**src/rtl/predicate_sched_pkg.sv**
```systemverilog
// Shared constants and types for the predicate register block access scheduler.
package predicate_sched_pkg;

    localparam int unsigned LANES        = 16;
    localparam int unsigned WARP_W       = 4;
    localparam int unsigned PREG_AW      = 4;
    localparam int unsigned NUM_WARPS    = 16;
    localparam int unsigned NUM_PREGS    = 16;
    localparam int unsigned NUM_WR       = 2;
    localparam int unsigned NUM_RD       = 4;
    localparam int unsigned STARVE_LIMIT = 4;

    localparam int unsigned WR_IDX_W = (NUM_WR > 1) ? $clog2(NUM_WR) : 1;
    localparam int unsigned RD_IDX_W = (NUM_RD > 1) ? $clog2(NUM_RD) : 1;
    localparam int unsigned STARVE_W = $clog2(STARVE_LIMIT + 1);

    typedef logic [WARP_W-1:0]  warp_id_t;
    typedef logic [PREG_AW-1:0] preg_addr_t;
    typedef logic [LANES-1:0]   lane_vec_t;

endpackage

```
**src/rtl/predicate_access_scheduler_if.sv**
```systemverilog
// Requester handshakes, read responses and predicate register block drive.
interface predicate_access_scheduler_if;
    import predicate_sched_pkg::*;

    logic [NUM_WR-1:0]         wr_req_valid;
    logic [NUM_WR-1:0]         wr_req_ready;
    logic [NUM_WR*WARP_W-1:0]  wr_req_warp;
    logic [NUM_WR*PREG_AW-1:0] wr_req_addr;
    logic [NUM_WR*LANES-1:0]   wr_req_mask;
    logic [NUM_WR*LANES-1:0]   wr_req_data;

    logic [NUM_RD-1:0]         rd_req_valid;
    logic [NUM_RD-1:0]         rd_req_ready;
    logic [NUM_RD*WARP_W-1:0]  rd_req_warp;
    logic [NUM_RD*PREG_AW-1:0] rd_req_addr;
    logic [NUM_RD*LANES-1:0]   rd_req_mask;
    logic [NUM_RD-1:0]         rd_rsp_valid;
    logic [NUM_RD*LANES-1:0]   rd_rsp_data;

    warp_id_t   prb_warp_selector;
    lane_vec_t  prb_write_en;
    preg_addr_t prb_waddr;
    lane_vec_t  prb_wdata;
    lane_vec_t  prb_read_en_0;
    lane_vec_t  prb_read_en_1;
    preg_addr_t prb_raddr_0;
    preg_addr_t prb_raddr_1;
    lane_vec_t  prb_rdata_0;
    lane_vec_t  prb_rdata_1;

    logic       starve_mode;

    // Requesters plus the register block itself.
    modport master (
        output wr_req_valid, wr_req_warp, wr_req_addr, wr_req_mask, wr_req_data,
        input  wr_req_ready,
        output rd_req_valid, rd_req_warp, rd_req_addr, rd_req_mask,
        input  rd_req_ready, rd_rsp_valid, rd_rsp_data,
        input  prb_warp_selector, prb_write_en, prb_waddr, prb_wdata,
        input  prb_read_en_0, prb_read_en_1, prb_raddr_0, prb_raddr_1,
        output prb_rdata_0, prb_rdata_1,
        input  starve_mode
    );

    // The scheduler.
    modport slave (
        input  wr_req_valid, wr_req_warp, wr_req_addr, wr_req_mask, wr_req_data,
        output wr_req_ready,
        input  rd_req_valid, rd_req_warp, rd_req_addr, rd_req_mask,
        output rd_req_ready, rd_rsp_valid, rd_rsp_data,
        output prb_warp_selector, prb_write_en, prb_waddr, prb_wdata,
        output prb_read_en_0, prb_read_en_1, prb_raddr_0, prb_raddr_1,
        input  prb_rdata_0, prb_rdata_1,
        output starve_mode
    );

endinterface

```
**src/rtl/pred_rr_picker.sv**
```systemverilog
// Round-robin picker: first requester that is also eligible, searching upward from ptr_i.
module pred_rr_picker #(
    parameter int unsigned N = 4,
    localparam int unsigned IdxW = (N > 1) ? $clog2(N) : 1
) (
    input  logic [N-1:0]    req_i,
    input  logic [N-1:0]    elig_i,
    input  logic [IdxW-1:0] ptr_i,
    output logic [N-1:0]    gnt_o,
    output logic [IdxW-1:0] idx_o,
    output logic            vld_o
);

    logic [N-1:0] cand;

    assign cand = req_i & elig_i;

    // Scan candidates in rotated order and take the first hit.
    always_comb begin
        int unsigned j;
        logic        found;
        gnt_o = '0;
        idx_o = '0;
        found = 1'b0;
        j     = 0;
        for (int unsigned k = 0; k < N; k++) begin
            j = (32'(ptr_i) + k) % N;
            if (!found && cand[j]) begin
                gnt_o[j] = 1'b1;
                idx_o    = IdxW'(j);
                found    = 1'b1;
            end
        end
        vld_o = found;
    end

endmodule

```
**src/rtl/predicate_access_scheduler.sv**
```systemverilog
// Shares the predicate register block's write port and two read ports among requesters,
// one warp per cycle, with a starvation guard that periodically forces read priority.
module predicate_access_scheduler
    import predicate_sched_pkg::*;
(
    input logic                         clk,
    input logic                         rst,
    predicate_access_scheduler_if.slave bus_io
);

    warp_id_t   wr_warp [NUM_WR];
    preg_addr_t wr_addr [NUM_WR];
    lane_vec_t  wr_mask [NUM_WR];
    lane_vec_t  wr_data [NUM_WR];
    warp_id_t   rd_warp [NUM_RD];
    preg_addr_t rd_addr [NUM_RD];
    lane_vec_t  rd_mask [NUM_RD];

    logic [WR_IDX_W-1:0]     wr_ptr_q, wr_ptr_d;
    logic [RD_IDX_W-1:0]     rd_ptr_q, rd_ptr_d;
    logic [STARVE_W-1:0]     starve_cnt_q, starve_cnt_d;
    logic [NUM_RD-1:0]       rsp_valid_q, rsp_valid_d;
    logic [NUM_RD*LANES-1:0] rsp_data_q, rsp_data_d;

    logic                starve;
    logic [NUM_WR-1:0]   wr_req, w_gnt;
    logic [WR_IDX_W-1:0] w_idx;
    logic                w_vld;
    logic [NUM_RD-1:0]   rd_req, rd0_elig, rd0_gnt, rd1_elig, rd1_gnt;
    logic [RD_IDX_W-1:0] rd0_idx, rd1_idx, rd_last;
    logic                rd0_vld, rd1_vld;
    warp_id_t            sel_warp;

    // Unpack the flat request buses into per-requester fields.
    always_comb begin
        for (int unsigned i = 0; i < NUM_WR; i++) begin
            wr_warp[i] = bus_io.wr_req_warp[i*WARP_W +: WARP_W];
            wr_addr[i] = bus_io.wr_req_addr[i*PREG_AW +: PREG_AW];
            wr_mask[i] = bus_io.wr_req_mask[i*LANES +: LANES];
            wr_data[i] = bus_io.wr_req_data[i*LANES +: LANES];
        end
        for (int unsigned i = 0; i < NUM_RD; i++) begin
            rd_warp[i] = bus_io.rd_req_warp[i*WARP_W +: WARP_W];
            rd_addr[i] = bus_io.rd_req_addr[i*PREG_AW +: PREG_AW];
            rd_mask[i] = bus_io.rd_req_mask[i*LANES +: LANES];
        end
    end

    assign starve = (starve_cnt_q == STARVE_W'(STARVE_LIMIT));
    // Nothing is granted while reset is held.
    assign wr_req = (rst || starve) ? '0 : bus_io.wr_req_valid;
    assign rd_req = rst ? '0 : bus_io.rd_req_valid;

    pred_rr_picker #(.N(NUM_WR)) u_wr_pick (
        .req_i  (wr_req),
        .elig_i ({NUM_WR{1'b1}}),
        .ptr_i  (wr_ptr_q),
        .gnt_o  (w_gnt),
        .idx_o  (w_idx),
        .vld_o  (w_vld)
    );

    // With a write winner, reads must share its warp and avoid its register (stale data).
    always_comb begin
        for (int unsigned i = 0; i < NUM_RD; i++) begin
            rd0_elig[i] = w_vld ? ((rd_warp[i] == wr_warp[w_idx]) && (rd_addr[i] != wr_addr[w_idx]))
                                : 1'b1;
        end
    end

    pred_rr_picker #(.N(NUM_RD)) u_rd0_pick (
        .req_i  (rd_req),
        .elig_i (rd0_elig),
        .ptr_i  (rd_ptr_q),
        .gnt_o  (rd0_gnt),
        .idx_o  (rd0_idx),
        .vld_o  (rd0_vld)
    );

    assign sel_warp = w_vld   ? wr_warp[w_idx]   :
                      rd0_vld ? rd_warp[rd0_idx] : '0;

    // Second read port: same constraints, same warp, excluding the first winner.
    always_comb begin
        for (int unsigned i = 0; i < NUM_RD; i++) begin
            rd1_elig[i] = rd0_elig[i] && !rd0_gnt[i] && (rd_warp[i] == sel_warp);
        end
    end

    pred_rr_picker #(.N(NUM_RD)) u_rd1_pick (
        .req_i  (rd_req),
        .elig_i (rd1_elig),
        .ptr_i  (rd_ptr_q),
        .gnt_o  (rd1_gnt),
        .idx_o  (rd1_idx),
        .vld_o  (rd1_vld)
    );

    assign bus_io.wr_req_ready      = w_gnt;
    assign bus_io.rd_req_ready      = rd0_gnt | rd1_gnt;
    assign bus_io.prb_warp_selector = sel_warp;
    assign bus_io.prb_write_en      = w_vld ? wr_mask[w_idx] : '0;
    assign bus_io.prb_waddr         = w_vld ? wr_addr[w_idx] : '0;
    assign bus_io.prb_wdata         = w_vld ? wr_data[w_idx] : '0;
    assign bus_io.prb_read_en_0     = rd0_vld ? rd_mask[rd0_idx] : '0;
    assign bus_io.prb_raddr_0       = rd0_vld ? rd_addr[rd0_idx] : '0;
    assign bus_io.prb_read_en_1     = rd1_vld ? rd_mask[rd1_idx] : '0;
    assign bus_io.prb_raddr_1       = rd1_vld ? rd_addr[rd1_idx] : '0;
    assign bus_io.rd_rsp_valid      = rsp_valid_q;
    assign bus_io.rd_rsp_data       = rsp_data_q;
    assign bus_io.starve_mode       = starve;

    // Port 1 always follows port 0 in rotation order, so it is the last grant when present.
    assign rd_last = rd1_vld ? rd1_idx : rd0_idx;

    // Pointer, starvation and response next-state.
    always_comb begin
        wr_ptr_d     = wr_ptr_q;
        rd_ptr_d     = rd_ptr_q;
        starve_cnt_d = starve_cnt_q;
        rsp_valid_d  = rd0_gnt | rd1_gnt;
        rsp_data_d   = rsp_data_q;

        if (w_vld) begin
            wr_ptr_d = (w_idx == WR_IDX_W'(NUM_WR - 1)) ? '0 : w_idx + 1'b1;
        end
        if (rd0_vld) begin
            rd_ptr_d = (rd_last == RD_IDX_W'(NUM_RD - 1)) ? '0 : rd_last + 1'b1;
        end

        if (rd0_vld) begin
            starve_cnt_d = '0;
        end else if ((|bus_io.rd_req_valid) && !starve) begin
            starve_cnt_d = starve_cnt_q + 1'b1;
        end

        for (int unsigned i = 0; i < NUM_RD; i++) begin
            if (rd0_gnt[i]) begin
                rsp_data_d[i*LANES +: LANES] = bus_io.prb_rdata_0 & rd_mask[i];
            end else if (rd1_gnt[i]) begin
                rsp_data_d[i*LANES +: LANES] = bus_io.prb_rdata_1 & rd_mask[i];
            end
        end
    end

    // State registers; reset also drops any response in flight.
    always_ff @(posedge clk or posedge rst) begin
        if (rst) begin
            wr_ptr_q     <= '0;
            rd_ptr_q     <= '0;
            starve_cnt_q <= '0;
            rsp_valid_q  <= '0;
            rsp_data_q   <= '0;
        end else begin
            wr_ptr_q     <= wr_ptr_d;
            rd_ptr_q     <= rd_ptr_d;
            starve_cnt_q <= starve_cnt_d;
            rsp_valid_q  <= rsp_valid_d;
            rsp_data_q   <= rsp_data_d;
        end
    end

endmodule

```
**src/flat_wrapper.sv**
```systemverilog
// flat-port wrapper written by rule: the top's interface ports become plain ports
module predicate_access_scheduler_flat import predicate_sched_pkg::*;
  (clk, rst, bus_io_wr_req_valid, bus_io_wr_req_warp, bus_io_wr_req_addr, bus_io_wr_req_mask, bus_io_wr_req_data, bus_io_wr_req_ready, bus_io_rd_req_valid, bus_io_rd_req_warp, bus_io_rd_req_addr, bus_io_rd_req_mask, bus_io_rd_req_ready, bus_io_rd_rsp_valid, bus_io_rd_rsp_data, bus_io_prb_warp_selector, bus_io_prb_write_en, bus_io_prb_waddr, bus_io_prb_wdata, bus_io_prb_read_en_0, bus_io_prb_read_en_1, bus_io_prb_raddr_0, bus_io_prb_raddr_1, bus_io_prb_rdata_0, bus_io_prb_rdata_1, bus_io_starve_mode);
  predicate_access_scheduler_if bus_io_i ();
  input logic clk;
  input logic rst;
  input wire logic [$bits(bus_io_i.wr_req_valid)-1:0] bus_io_wr_req_valid;
  input wire logic [$bits(bus_io_i.wr_req_warp)-1:0] bus_io_wr_req_warp;
  input wire logic [$bits(bus_io_i.wr_req_addr)-1:0] bus_io_wr_req_addr;
  input wire logic [$bits(bus_io_i.wr_req_mask)-1:0] bus_io_wr_req_mask;
  input wire logic [$bits(bus_io_i.wr_req_data)-1:0] bus_io_wr_req_data;
  output wire logic [$bits(bus_io_i.wr_req_ready)-1:0] bus_io_wr_req_ready;
  input wire logic [$bits(bus_io_i.rd_req_valid)-1:0] bus_io_rd_req_valid;
  input wire logic [$bits(bus_io_i.rd_req_warp)-1:0] bus_io_rd_req_warp;
  input wire logic [$bits(bus_io_i.rd_req_addr)-1:0] bus_io_rd_req_addr;
  input wire logic [$bits(bus_io_i.rd_req_mask)-1:0] bus_io_rd_req_mask;
  output wire logic [$bits(bus_io_i.rd_req_ready)-1:0] bus_io_rd_req_ready;
  output wire logic [$bits(bus_io_i.rd_rsp_valid)-1:0] bus_io_rd_rsp_valid;
  output wire logic [$bits(bus_io_i.rd_rsp_data)-1:0] bus_io_rd_rsp_data;
  output wire logic [$bits(bus_io_i.prb_warp_selector)-1:0] bus_io_prb_warp_selector;
  output wire logic [$bits(bus_io_i.prb_write_en)-1:0] bus_io_prb_write_en;
  output wire logic [$bits(bus_io_i.prb_waddr)-1:0] bus_io_prb_waddr;
  output wire logic [$bits(bus_io_i.prb_wdata)-1:0] bus_io_prb_wdata;
  output wire logic [$bits(bus_io_i.prb_read_en_0)-1:0] bus_io_prb_read_en_0;
  output wire logic [$bits(bus_io_i.prb_read_en_1)-1:0] bus_io_prb_read_en_1;
  output wire logic [$bits(bus_io_i.prb_raddr_0)-1:0] bus_io_prb_raddr_0;
  output wire logic [$bits(bus_io_i.prb_raddr_1)-1:0] bus_io_prb_raddr_1;
  input wire logic [$bits(bus_io_i.prb_rdata_0)-1:0] bus_io_prb_rdata_0;
  input wire logic [$bits(bus_io_i.prb_rdata_1)-1:0] bus_io_prb_rdata_1;
  output wire logic [$bits(bus_io_i.starve_mode)-1:0] bus_io_starve_mode;
  assign bus_io_i.wr_req_valid = bus_io_wr_req_valid;
  assign bus_io_i.wr_req_warp = bus_io_wr_req_warp;
  assign bus_io_i.wr_req_addr = bus_io_wr_req_addr;
  assign bus_io_i.wr_req_mask = bus_io_wr_req_mask;
  assign bus_io_i.wr_req_data = bus_io_wr_req_data;
  assign bus_io_wr_req_ready = bus_io_i.wr_req_ready;
  assign bus_io_i.rd_req_valid = bus_io_rd_req_valid;
  assign bus_io_i.rd_req_warp = bus_io_rd_req_warp;
  assign bus_io_i.rd_req_addr = bus_io_rd_req_addr;
  assign bus_io_i.rd_req_mask = bus_io_rd_req_mask;
  assign bus_io_rd_req_ready = bus_io_i.rd_req_ready;
  assign bus_io_rd_rsp_valid = bus_io_i.rd_rsp_valid;
  assign bus_io_rd_rsp_data = bus_io_i.rd_rsp_data;
  assign bus_io_prb_warp_selector = bus_io_i.prb_warp_selector;
  assign bus_io_prb_write_en = bus_io_i.prb_write_en;
  assign bus_io_prb_waddr = bus_io_i.prb_waddr;
  assign bus_io_prb_wdata = bus_io_i.prb_wdata;
  assign bus_io_prb_read_en_0 = bus_io_i.prb_read_en_0;
  assign bus_io_prb_read_en_1 = bus_io_i.prb_read_en_1;
  assign bus_io_prb_raddr_0 = bus_io_i.prb_raddr_0;
  assign bus_io_prb_raddr_1 = bus_io_i.prb_raddr_1;
  assign bus_io_i.prb_rdata_0 = bus_io_prb_rdata_0;
  assign bus_io_i.prb_rdata_1 = bus_io_prb_rdata_1;
  assign bus_io_starve_mode = bus_io_i.starve_mode;
  predicate_access_scheduler u_core (.clk(clk), .rst(rst), .bus_io(bus_io_i));
endmodule
```
**config.mk**
```make
export PLATFORM = ihp-sg13g2
export DESIGN_NAME = predicate_access_scheduler_flat
export DESIGN_NICKNAME = d
export VERILOG_FILES = /design/src/rtl/predicate_sched_pkg.sv /design/src/rtl/predicate_access_scheduler_if.sv /design/src/rtl/pred_rr_picker.sv /design/src/rtl/predicate_access_scheduler.sv /design/src/flat_wrapper.sv
export SDC_FILE = /design/constraint.sdc
export NUM_CORES = 1
export LEC_CHECK = 0
export BUFFER_PORTS_ARGS = -buffer_cell sg13g2_buf_1
export CORE_MARGIN = 35
export CORE_UTILIZATION = 57
export CTS_CLUSTER_SIZE = 7
export DETAILED_ROUTE_END_ITERATION = 8
export PLACE_DENSITY = 0.9
export SYNTH_ARGS = -nofsm -noshare
export SYNTH_HDL_FRONTEND = slang
export SYNTH_SLANG_ARGS = --single-unit
```
**constraint.sdc**
```tcl
create_clock -name clk -period 12.4 [get_ports clk]
set_input_delay 1.24 -clock clk [delete_from_list [all_inputs] [get_ports clk]]
set_output_delay 1.24 -clock clk [all_outputs]
set_load 0.005 [all_outputs]
```
==> results of run 1 <==
worst max-delay path, delay by kind of cell:
kind	cells	cell delay (ns)
xor+xnor	1	0.13
compound gates	4	1.37
mux	2	0.55
buf+inv	3	0.70
simple gates	7	1.44
sequential cells by signal, indices dropped and copies added, names as in the netlist:
register,count
u_core.starve_cnt_q,3
u_core.bus_io.rd_rsp_valid,4
u_core.rd_ptr_q,2
u_core.wr_ptr_q,1
u_core.bus_io.rd_rsp_data,64
power by group:
part	total (mW)	switching [mW]	internal, mW
Sequential	0.491	0.0365	0.455
Combinational	0.441	0.250	0.191
Clock	0.283	0.0882	0.194
how the worst max path moves through the flow:
stage	startpoint	end	depth (start not counted)	slack, ns
3_5_place_dp	bus_io_rd_req_warp[2]	bus_io_prb_read_en_1[8]	17	5.92
3_3_place_gp	bus_io_rd_req_warp[2]	bus_io_prb_read_en_1[7]	17	6.00
4_1_cts	bus_io_rd_req_warp[2]	bus_io_prb_read_en_1[7]	17	5.86
5_1_grt	bus_io_rd_req_warp[2]	bus_io_prb_read_en_1[7]	17	5.48
2_1_floorplan	rst	bus_io_prb_read_en_1[10]	19	6.43
6_report	bus_io_rd_req_warp[2]	bus_io_prb_read_en_1[8]	17	5.71
layout make-up:
| class | instances | area, sq um | area share (%) |
|---|---|---|---|
| sequential | 74 | 3630 | 20.3 |
| multi-input combinational | 799 | 9840 | 55.0 |
| clock buffer | 17 | 749 | 4.19 |
| timing repair buffer | 460 | 3340 | 18.7 |
| clock inverter | 6 | 32.7 | 0.182 |
| inverter | 55 | 314 | 1.75 |
cell families (layout without fill, tap and decap cells):
| logic type | count (synthesis) | in the layout | synth area share, % |
|---|---|---|---|
| AOI/OAI and AO/OA | 206 | 206 | 15.1 |
| xor gates and xnor gates | 66 | 66 | 6.36 |
| buffers and inverters | 174 | 538 | 10.6 |
| DFF | 74 | 74 | 24.1 |
| muxes | 125 | 125 | 20.5 |
| and+or+nand+nor | 402 | 402 | 23.4 |
routing by layer:
metal	global-route usage [%]	up-vias
Metal1	-	4498
Metal2	31.5	4834
Metal3	20.2	837
Metal4	1.93	17
Metal5	0	-
per-stage QoR:
stage	hold slack, ns	power (mW)
after floorplan	0.284	0.750
after global placement	0.288	0.904
after detailed placement	0.293	0.920
after CTS	0.301	1.21
after global routing	0.315	1.27
final	0.297	1.22
layout by cell type (no fill, tap or decap), types with 2 or more instances in the layout:
cell type / count
a21oi_2: 4
and4_1: 3
nand3_1: 44
o21ai_1: 57
mux2_1: 84
a22oi_1: 9
nand2b_1: 11
nor2_2: 2
xnor2_1: 33
a21oi_1: 58
nor2_1: 26
dfrbpq_1: 74
and3_1: 2
buf_1: 460
nand2_1: 147
or4_1: 8
nor4_2: 3
buf_16: 16
xor2_1: 33
inv_1: 59
or2_1: 8
and2_1: 90
nor3_1: 13
nor4_1: 14
nor2b_1: 10
a221oi_1: 48
a21o_1: 30
nand2_2: 2
nand4_1: 15
mux4_1: 41
==> flow_metrics.env, run 1 <==
export IMPL_fin_cells=1411
export IMPL_tightest_slew_ns=0.609
export IMPL_slew_headroom_pct=75.7
export IMPL_synth_warnings=1
export IMPL_area_growth_pct=18.9
export IMPL_clkTransAtPathRegs_ns=0.03
export IMPL_die_w_um=233
export IMPL_cts_hold_buf=0
export IMPL_fmax_mhz=149
export IMPL_power_density_nw_per_um2=67.9
export IMPL_antenna_found_initial=0
export IMPL_slowest_delay_ns=0.48
export IMPL_min_from="u_core.bus_io.rd_rsp_data[34]$_DFFE_PP0P_"
export IMPL_fin_crit_sh_pct=54.0
export IMPL_skew_ns=0.0170
export IMPL_yosysTopAreaCellShare_pct=24.1
export IMPL_vias_per_cell=7.22
export IMPL_totalWireLength_mm=56.1
export IMPL_dp_slack_ns=5.92
export IMPL_insertion_delay_ns=0.30
export IMPL_finalWorstSetupSlack_ns=5.71
export IMPL_worst_hold_path_type="register to register"
export IMPL_final_util_pct=69.5
export IMPL_crit_fanout=8
export IMPL_cp_arrival_ns=5.45
export IMPL_drt_pass1_iterations=5
export IMPL_dieArea_sq_um=54100
export IMPL_drv_fanout=1
export IMPL_final_fill_count=1241
export IMPL_fin_crit_ns=6.69
export IMPL_numCtsBuffers=17
export IMPL_ant_nets=0
export IMPL_end_kind="output pin"
export IMPL_worstSetupPathType="primary input to output pin"
export IMPL_die_y_um=233
export IMPL_wire_per_inst_um=39.7
export IMPL_cp_data_required_time_ns=11.16
export IMPL_vias=10200
export IMPL_placed_cells=1388
export IMPL_crit_path_cell_trace="buf_1, xor2_1, nor4_1, nand2_1, a221oi_1, nor2b_1, nor2_2, a221oi_1, a21o_1, mux2_1, nor4_2, nand4_1, a221oi_1, buf_1, mux4_1, and2_1, buf_1"
export IMPL_crit_reg2reg_launch="u_core.wr_ptr_q$_DFFE_PP0P_"
export IMPL_cts_setup_buffers=0
export IMPL_synth_most_common_cell="nand2_1"
export IMPL_critPathLaunchType="primary input"
export IMPL_placed_cell_area_sq_um=17100
export IMPL_seq_area_frac_synth_pct=24.1
export IMPL_taps=0
export IMPL_antennaDiodeCount=0
export IMPL_clkSinkCount=74
export IMPL_drive_gt1_share_pct=2.27
export IMPL_syn_area_sq_um=15100
export IMPL_slowest_stage="a221oi_1"
export IMPL_final_area_sq_um=17900
export IMPL_hold_viol=0
export IMPL_drc_errors=0
export IMPL_hpwl_mm=46.3
export IMPL_violations="fanout limit"
export IMPL_status="finished, violations left"
export IMPL_rsz0062_at_grt="false"
export IMPL_yosysTopAreaCell="dfrbpq_1"
export IMPL_p_leak_nw=601
export IMPL_grt_pass1_wl_mm=79.1
export IMPL_ys_seq_elements=74
export IMPL_cts_path_max_buffers=2
export IMPL_wl_metal2_mm=25.2
export IMPL_ir_worst_vdd_mv=0.950
export IMPL_num_rows=42
export IMPL_h_tree_depth=4
export IMPL_root_buffer="buf_8"
export IMPL_synth_main_ff_cell="dfrbpq_1"
export IMPL_tritoncts="done"
export IMPL_io_buffers=370
export IMPL_synth_nets=1263
export IMPL_cts_resized=0
export IMPL_synth_area_leaders="dfrbpq_1, mux4_1, mux2_1, nand2_1, and2_1"
export IMPL_synth_avg_cell_area_sq_um=14.4
export IMPL_min_to="u_core.bus_io.rd_rsp_data[34]$_DFFE_PP0P_"
export IMPL_gp_congestion=0.669
export IMPL_grt_max_degree=17
export IMPL_setup_tns_ns=0
export IMPL_dr_wl_metal3_mm=24.6
export IMPL_setup_viol=0
export IMPL_core_sq_um=25800
export IMPL_final_max_slew_viol_count=0
export IMPL_min_delay_path_depth=2
export IMPL_reg2reg_to="u_core.bus_io.rd_rsp_data[59]$_DFFE_PP0P_"
export IMPL_synth_distinct_cells=39
export IMPL_nets=1623
export IMPL_grt_pass1_vias=9531
export IMPL_synth_cells=1047
export IMPL_yosys_top_cells_count="nand2_1, and2_1, mux2_1"
export IMPL_ios=371
export IMPL_drt_iter0_markers=946
export IMPL_cap_violations=0
export IMPL_start_util_pct=58.5
export IMPL_grt_total_usage_pct=13.1
export IMPL_worstRegToRegCells=17
export IMPL_overflow=0
export IMPL_metal4_wirelength_mm=6.15
export IMPL_highest_layer="Metal5"
export IMPL_rrSetupSlack_ns=8.40
(Power assumes the default switching activity.)
==> run 2: changes to the inputs <==
Settings changed: CORE_UTILIZATION 57 to 53, PLACE_DENSITY 0.9 to 0.84.
Clock period 12.4 ns to 6.7 ns, I/O delays scaled along.
==> flow_metrics.env, run 2 (synthesis results as in run 1) <==
export IMPL_status="finished, violations left"
export IMPL_violations="fanout limit"
export IMPL_numCtsBuffers=17
export IMPL_min_from="u_core.bus_io.rd_rsp_data[38]$_DFFE_PP0P_"
export IMPL_drc_errors=0
export IMPL_insertion_delay_ns=0.29
export IMPL_slowest_delay_ns=0.68
export IMPL_fin_cells=1411
export IMPL_antenna_found_initial=0
export IMPL_setup_tns_ns=0
export IMPL_end_kind="output pin"
export IMPL_drt_iter0_markers=808
export IMPL_vias_per_cell=6.83
export IMPL_gp_congestion=0.671
export IMPL_core_sq_um=27400
export IMPL_cts_hold_buf=0
export IMPL_nets=1623
export IMPL_antennaDiodeCount=0
export IMPL_vias=9639
export IMPL_clkTransAtPathRegs_ns=0.03
export IMPL_drt_pass1_iterations=5
export IMPL_die_y_um=239
export IMPL_rsz0062_at_grt="false"
export IMPL_path_buf_inv=6
export IMPL_final_max_slew_viol_count=0
export IMPL_num_rows=43
export IMPL_grt_pass1_vias=9310
export IMPL_grt_pass1_wl_mm=76.4
export IMPL_ios=371
export IMPL_dieArea_sq_um=56900
export IMPL_power_density_nw_per_um2=124
export IMPL_worstSetupPathType="primary input to output pin"
export IMPL_critPathLaunchType="primary input"
export IMPL_wire_per_inst_um=38.2
export IMPL_fmax_mhz=171
export IMPL_cts_path_max_buffers=2
export IMPL_skew_ns=0.00656
export IMPL_ant_nets=0
export IMPL_fin_crit_sh_pct=87.3
export IMPL_crit_fanout=8
export IMPL_h_tree_depth=4
export IMPL_worstRegToRegCells=20
export IMPL_ir_worst_vdd_mv=3.31
export IMPL_rrSetupSlack_ns=2.10
export IMPL_cp_arrival_ns=5.18
export IMPL_tritoncts="done"
export IMPL_dr_wl_metal3_mm=24.8
export IMPL_layout_common_cells="buf_1, nand2_1, and2_1, mux2_1, dfrbpq_1"
export IMPL_layout_commonest_cell="buf_1"
export IMPL_grt_total_usage_pct=12.0
export IMPL_cap_violations=0
export IMPL_path_depth=19
export IMPL_drv_fanout=1
export IMPL_crit_family="compound AO/OA/AOI/OAI gates"
export IMPL_cts_setup_buffers=0
export IMPL_overflow=0
export IMPL_multiInputGateArea_sq_um=9840
export IMPL_area_growth_pct=18.9
export IMPL_min_delay_path_depth=2
export IMPL_tightest_slew_ns=0.808
export IMPL_setup_worst_path_start="bus_io_wr_req_warp[1]"
export IMPL_totalWireLength_mm=53.9
export IMPL_fin_crit_ns=5.85
export IMPL_placed_cells=1388
export IMPL_crit_reg2reg_launch="u_core.wr_ptr_q$_DFFE_PP0P_"
export IMPL_clkSinkCount=74
export IMPL_largest_reg_flops=64
export IMPL_grt_max_degree=17
export IMPL_taps=0
export IMPL_start_util_pct=55.0
export IMPL_hold_viol=0
export IMPL_crit_path_cell_trace="buf_1, xor2_1, nor4_1, nand2_1, a221oi_1, buf_1, inv_2, a221oi_1, buf_1, a21oi_1, a221oi_1, or2_1, a221oi_1, and2_1, a221oi_1, buf_1, mux4_1, and2_1, buf_1"
export IMPL_drive_gt1_share_pct=2.27
export IMPL_p_leak_nw=702
export IMPL_cp_data_required_time_ns=6.03
export IMPL_worst_hold_path_type="register to register"
export IMPL_ff_latch_area_sq_um=3630
export IMPL_cts_resized=0
export IMPL_setup_viol=0
export IMPL_die_w_um=239
export IMPL_slowest_stage="a221oi_1"
export IMPL_metal4_wirelength_mm=4.63
export IMPL_hpwl_mm=45.9
export IMPL_wl_metal2_mm=24.4
export IMPL_slew_headroom_pct=67.8
export IMPL_root_buffer="buf_8"
export IMPL_final_fill_count=1366
export IMPL_io_buffers=370
[run 2: cell counts in the layout (fill, tap and decap cells not counted)]
No cell type changed its count.
[run 2: worst reg2reg max path: stages (launching register included)]
cell	delay, ns
dfrbpq_1	0.19
nand2b_2	0.12
and2_1	0.14
nand2_2	0.10
inv_8	0.03
buf_1	0.14
buf_1	0.16
a221oi_1	0.34
inv_1	0.11
a221oi_1	0.67
buf_1	0.30
buf_1	0.19
nor3_1	0.08
a221oi_1	0.17
nand4_1	0.20
a221oi_1	0.31
a221oi_1	0.11
o21ai_1	0.12
nand3b_1	0.48
buf_1	0.32
mux2_1	0.19
[run 2: final timing paths]
check,end
max,bus_io_prb_read_en_1[14]
min,u_core.bus_io.rd_rsp_data[38]$_DFFE_PP0P_
max reg2reg,u_core.bus_io.rd_rsp_data[61]$_DFFE_PP0P_
min reg2reg,u_core.bus_io.rd_rsp_data[38]$_DFFE_PP0P_
max in group asynchronous,u_core.bus_io.rd_rsp_data[63]$_DFFE_PP0P_
min in group asynchronous,u_core.wr_ptr_q$_DFFE_PP0P_
[run 2: final cells by class]
cell class              instances  area share (%)
clock buffers                  17            4.19
clock inverters                 6           0.182
inverters                      55            1.75
multi-input cells             799            55.0
flip-flops and latches         74            20.3
repair buffers                460            18.7
[run 2: report_power, final]
group	switching [mW]	internal, mW
logic	0.448	0.353
registers	0.0635	0.842
clock network	0.158	0.359
total	0.670	1.55
[run 2: per-layer routing]
metal	vias up	track usage, %	part of all wire, %
Metal5	-	0	0.16
Metal4	22	1.34	8.6
Metal2	4465	28.1	45
Metal1	4493	-	-
Metal3	659	19.5	46
[run 2: per-stage QoR]
step / worst slack (ns) / cell area, sq um / util, % / power [mW] / hold WS, ns
floorplan: 1.87 / 15100 / - / 1.39 / 0.284
CTS: 0.953 / 17900 / 65.4 / 2.22 / 0.303
finish: 0.852 / 17900 / 65.4 / 2.22 / 0.302
global placement: 1.15 / 17100 / 62.5 / 1.68 / 0.286
detailed placement: 0.991 / 17100 / 62.5 / 1.70 / 0.290
global route: 0.575 / 17900 / 65.4 / 2.32 / 0.312
==> run 3: changes to the inputs <==
--- a/config.mk
+++ b/config.mk
@@ -6,10 +6,11 @@
 export NUM_CORES = 1
 export LEC_CHECK = 0
-export BUFFER_PORTS_ARGS = -buffer_cell sg13g2_buf_1
 export CORE_MARGIN = 35
-export CORE_UTILIZATION = 53
+export CORE_UTILIZATION = 60
 export CTS_CLUSTER_SIZE = 7
 export DETAILED_ROUTE_END_ITERATION = 8
-export PLACE_DENSITY = 0.84
+export DONT_BUFFER_PORTS = 1
+export PLACE_DENSITY = 0.77
+export SETUP_SLACK_MARGIN = 0.5
 export SYNTH_ARGS = -nofsm -noshare
 export SYNTH_HDL_FRONTEND = slang
==> constraint.sdc (replaced) <==
create_clock -name clk -period 6.7 [get_ports clk]
set_input_delay 0.67 -clock clk [delete_from_list [all_inputs] [get_ports clk]]
set_output_delay 0.67 -clock clk [all_outputs]
set_load 0.02 [all_outputs]
==> flow_metrics.env, run 3 (synthesis results as in run 1) <==
export IMPL_cp_data_required_time_ns=6.03
export IMPL_slowest_delay_ns=0.54
export IMPL_rsz0062_at_grt="false"
export IMPL_gp_congestion=0.727
export IMPL_insertion_delay_ns=0.31
export IMPL_cts_resized=0
export IMPL_wire_per_inst_um=48.7
export IMPL_dr_wl_metal3_mm=24.2
export IMPL_crit_path_cell_trace="xor2_1, nor4_1, nand2_1, a221oi_1, buf_1, inv_2, a221oi_1, buf_1, a21oi_1, nand3_1, a22oi_1, nor4_2, a21oi_2, a221oi_1, buf_1, mux4_1, and2_1"
export IMPL_core_sq_um=24500
export IMPL_largest_reg_flops=64
export IMPL_end_kind="output pin"
export IMPL_violations="fanout limit"
export IMPL_drc_errors=0
export IMPL_die_w_um=228
export IMPL_overflow=0
export IMPL_p_int_mw=1.47
export IMPL_path_depth=17
export IMPL_skew_ns=0.0213
export IMPL_io_buffers=0
export IMPL_worstRegToRegCells=18
export IMPL_min_delay_path_depth=2
export IMPL_ios=371
export IMPL_ir_worst_vdd_mv=5.85
export IMPL_totalWireLength_mm=50.8
export IMPL_antenna_found_initial=0
export IMPL_nets=1255
export IMPL_final_fill_count=1222
export IMPL_multiInputGateArea_sq_um=9840
export IMPL_hpwl_mm=43.4
export IMPL_final_max_slew_viol_count=0
export IMPL_sw_frac_of_total_pct=32.5
export IMPL_min_to="u_core.starve_cnt_q[1]$_DFFE_PP0P_"
export IMPL_grt_pass1_wl_mm=69.6
export IMPL_tightest_slew_ns=0.779
export IMPL_layout_commonest_cell="nand2_1"
export IMPL_crit_fanout=8
export IMPL_ff_latch_area_sq_um=3630
export IMPL_drt_pass1_iterations=4
export IMPL_dieArea_sq_um=52200
export IMPL_slowest_stage="a221oi_1"
export IMPL_fmax_mhz=185
export IMPL_cts_setup_buffers=0
export IMPL_p_leak_nw=674
export IMPL_grt_max_degree=17
export IMPL_wl_metal2_mm=22.9
export IMPL_drt_iter0_markers=730
export IMPL_h_tree_depth=4
export IMPL_num_rows=41
export IMPL_layout_common_cells="nand2_1, and2_1, buf_1, mux2_1, dfrbpq_1"
export IMPL_hold_viol=0
export IMPL_taps=0
export IMPL_metal4_wirelength_mm=3.66
export IMPL_p_seq_share_pct=48.2
export IMPL_setup_viol=0
export IMPL_placed_cells=1020
export IMPL_slew_headroom_pct=68.9
export IMPL_rrSetupSlack_ns=2.17
export IMPL_drive_gt1_share_pct=3.36
export IMPL_cts_hold_buf=0
export IMPL_grt_pass1_vias=7776
export IMPL_critPathLaunchType="primary input"
export IMPL_area_growth_pct=1.17
export IMPL_worst_hold_path_type="register to register"
export IMPL_cts_path_max_buffers=2
export IMPL_reg2reg_to="u_core.bus_io.rd_rsp_data[48]$_DFFE_PP0P_"
export IMPL_power_density_nw_per_um2=143
export IMPL_numCtsBuffers=17
export IMPL_antennaDiodeCount=0
export IMPL_clkSinkCount=74
export IMPL_cap_violations=0
export IMPL_tritoncts="done"
export IMPL_vias=8336
export IMPL_start_util_pct=61.5
export IMPL_setup_tns_ns=0
export IMPL_crit_reg2reg_launch="u_core.wr_ptr_q$_DFFE_PP0P_"
export IMPL_p_sw_mw=0.710
export IMPL_fin_crit_ns=5.42
export IMPL_drv_fanout=1
export IMPL_min_from="u_core.starve_cnt_q[1]$_DFFE_PP0P_"
export IMPL_worstSetupPathType="primary input to output pin"
export IMPL_die_y_um=228
export IMPL_grt_total_usage_pct=12.4
export IMPL_vias_per_cell=7.99
export IMPL_clkTransAtPathRegs_ns=0.03
export IMPL_status="finished, violations left"
export IMPL_cp_arrival_ns=4.75
export IMPL_fin_crit_sh_pct=80.8
export IMPL_clkPwrFrac_pct=23.5
export IMPL_path_buf_inv=4
export IMPL_fin_cells=1043
export IMPL_ant_nets=0
export IMPL_crit_family="compound AO/OA/AOI/OAI gates"
export IMPL_root_buffer="buf_8"
export IMPL_power_frac_comb_pct=28.3
==> run 3: cell types whose count changed in the layout (fill, tap and decap cells not counted) <==
cell and change:
buf_2 +3, buf_1 -371
==> run 3: layer usage <==
| metal | up-vias | share of wire (%) | global-route usage, % |
|---|---|---|---|
| Metal1 | 3767 | - | - |
| Metal2 | 4039 | 45 | 28.2 |
| Metal3 | 511 | 48 | 20.9 |
| Metal4 | 19 | 7.2 | 1.12 |
| Metal5 | - | 0.14 | 0 |
==> run 3: power by group through the flow <==
stage	registers [mW]	logic, mW	clock network (mW)
2_1_floorplan	0.988	0.521	0
3_3_place_gp	1.06	0.598	0
3_5_place_dp	1.06	0.608	0
4_1_cts	1.06	0.611	0.514
5_1_grt	1.07	0.668	0.533
6_report	1.05	0.619	0.513
==> run 3: area by class of cell <==
type | count | area share, %
Clock buffer | 17 | 4.92
Clock inverter | 6 | 0.214
Inverter | 55 | 2.06
Multi-Input combinational cell | 799 | 64.6
Sequential cell | 74 | 23.8
Timing Repair Buffer | 92 | 4.42
==> run 3: worst max-delay path by stage <==
stage / from / to / slack, ns
finish: bus_io_wr_req_warp[1] / bus_io_prb_read_en_1[6] / 1.28
global route: bus_io_wr_req_warp[0] / bus_io_prb_read_en_1[6] / 1.07
CTS: bus_io_wr_req_valid[0] / bus_io_prb_read_en_1[6] / 1.43
detailed placement: bus_io_wr_req_valid[0] / bus_io_prb_read_en_1[6] / 1.44
global placement: bus_io_wr_req_valid[0] / bus_io_prb_read_en_1[2] / 1.58
floorplan: rst / bus_io_prb_read_en_1[10] / 1.83
==> run 3: worst reg2reg max path, delay by kind of cell, from the launching register on <==
family                 cells  stage delay (ns)
muxes                      1             0.18
AOI/OAI and AO/OA          6             1.63
and+or+nand+nor            5             1.21
DFF                        1             0.21
buffers and inverters      6             1.18
==> run 3: through the flow <==
step	hold WS, ns	cell area [sq um]	setup WS (ns)	util [%]	total power [mW]
floorplan	0.300	15100	1.83	-	1.51
global placement	0.322	14500	1.58	59.0	1.66
detailed placement	0.341	14500	1.44	59.0	1.67
CTS	0.349	15200	1.43	62.2	2.19
global route	0.360	15200	1.07	62.2	2.27
finish	0.350	15200	1.28	62.2	2.18
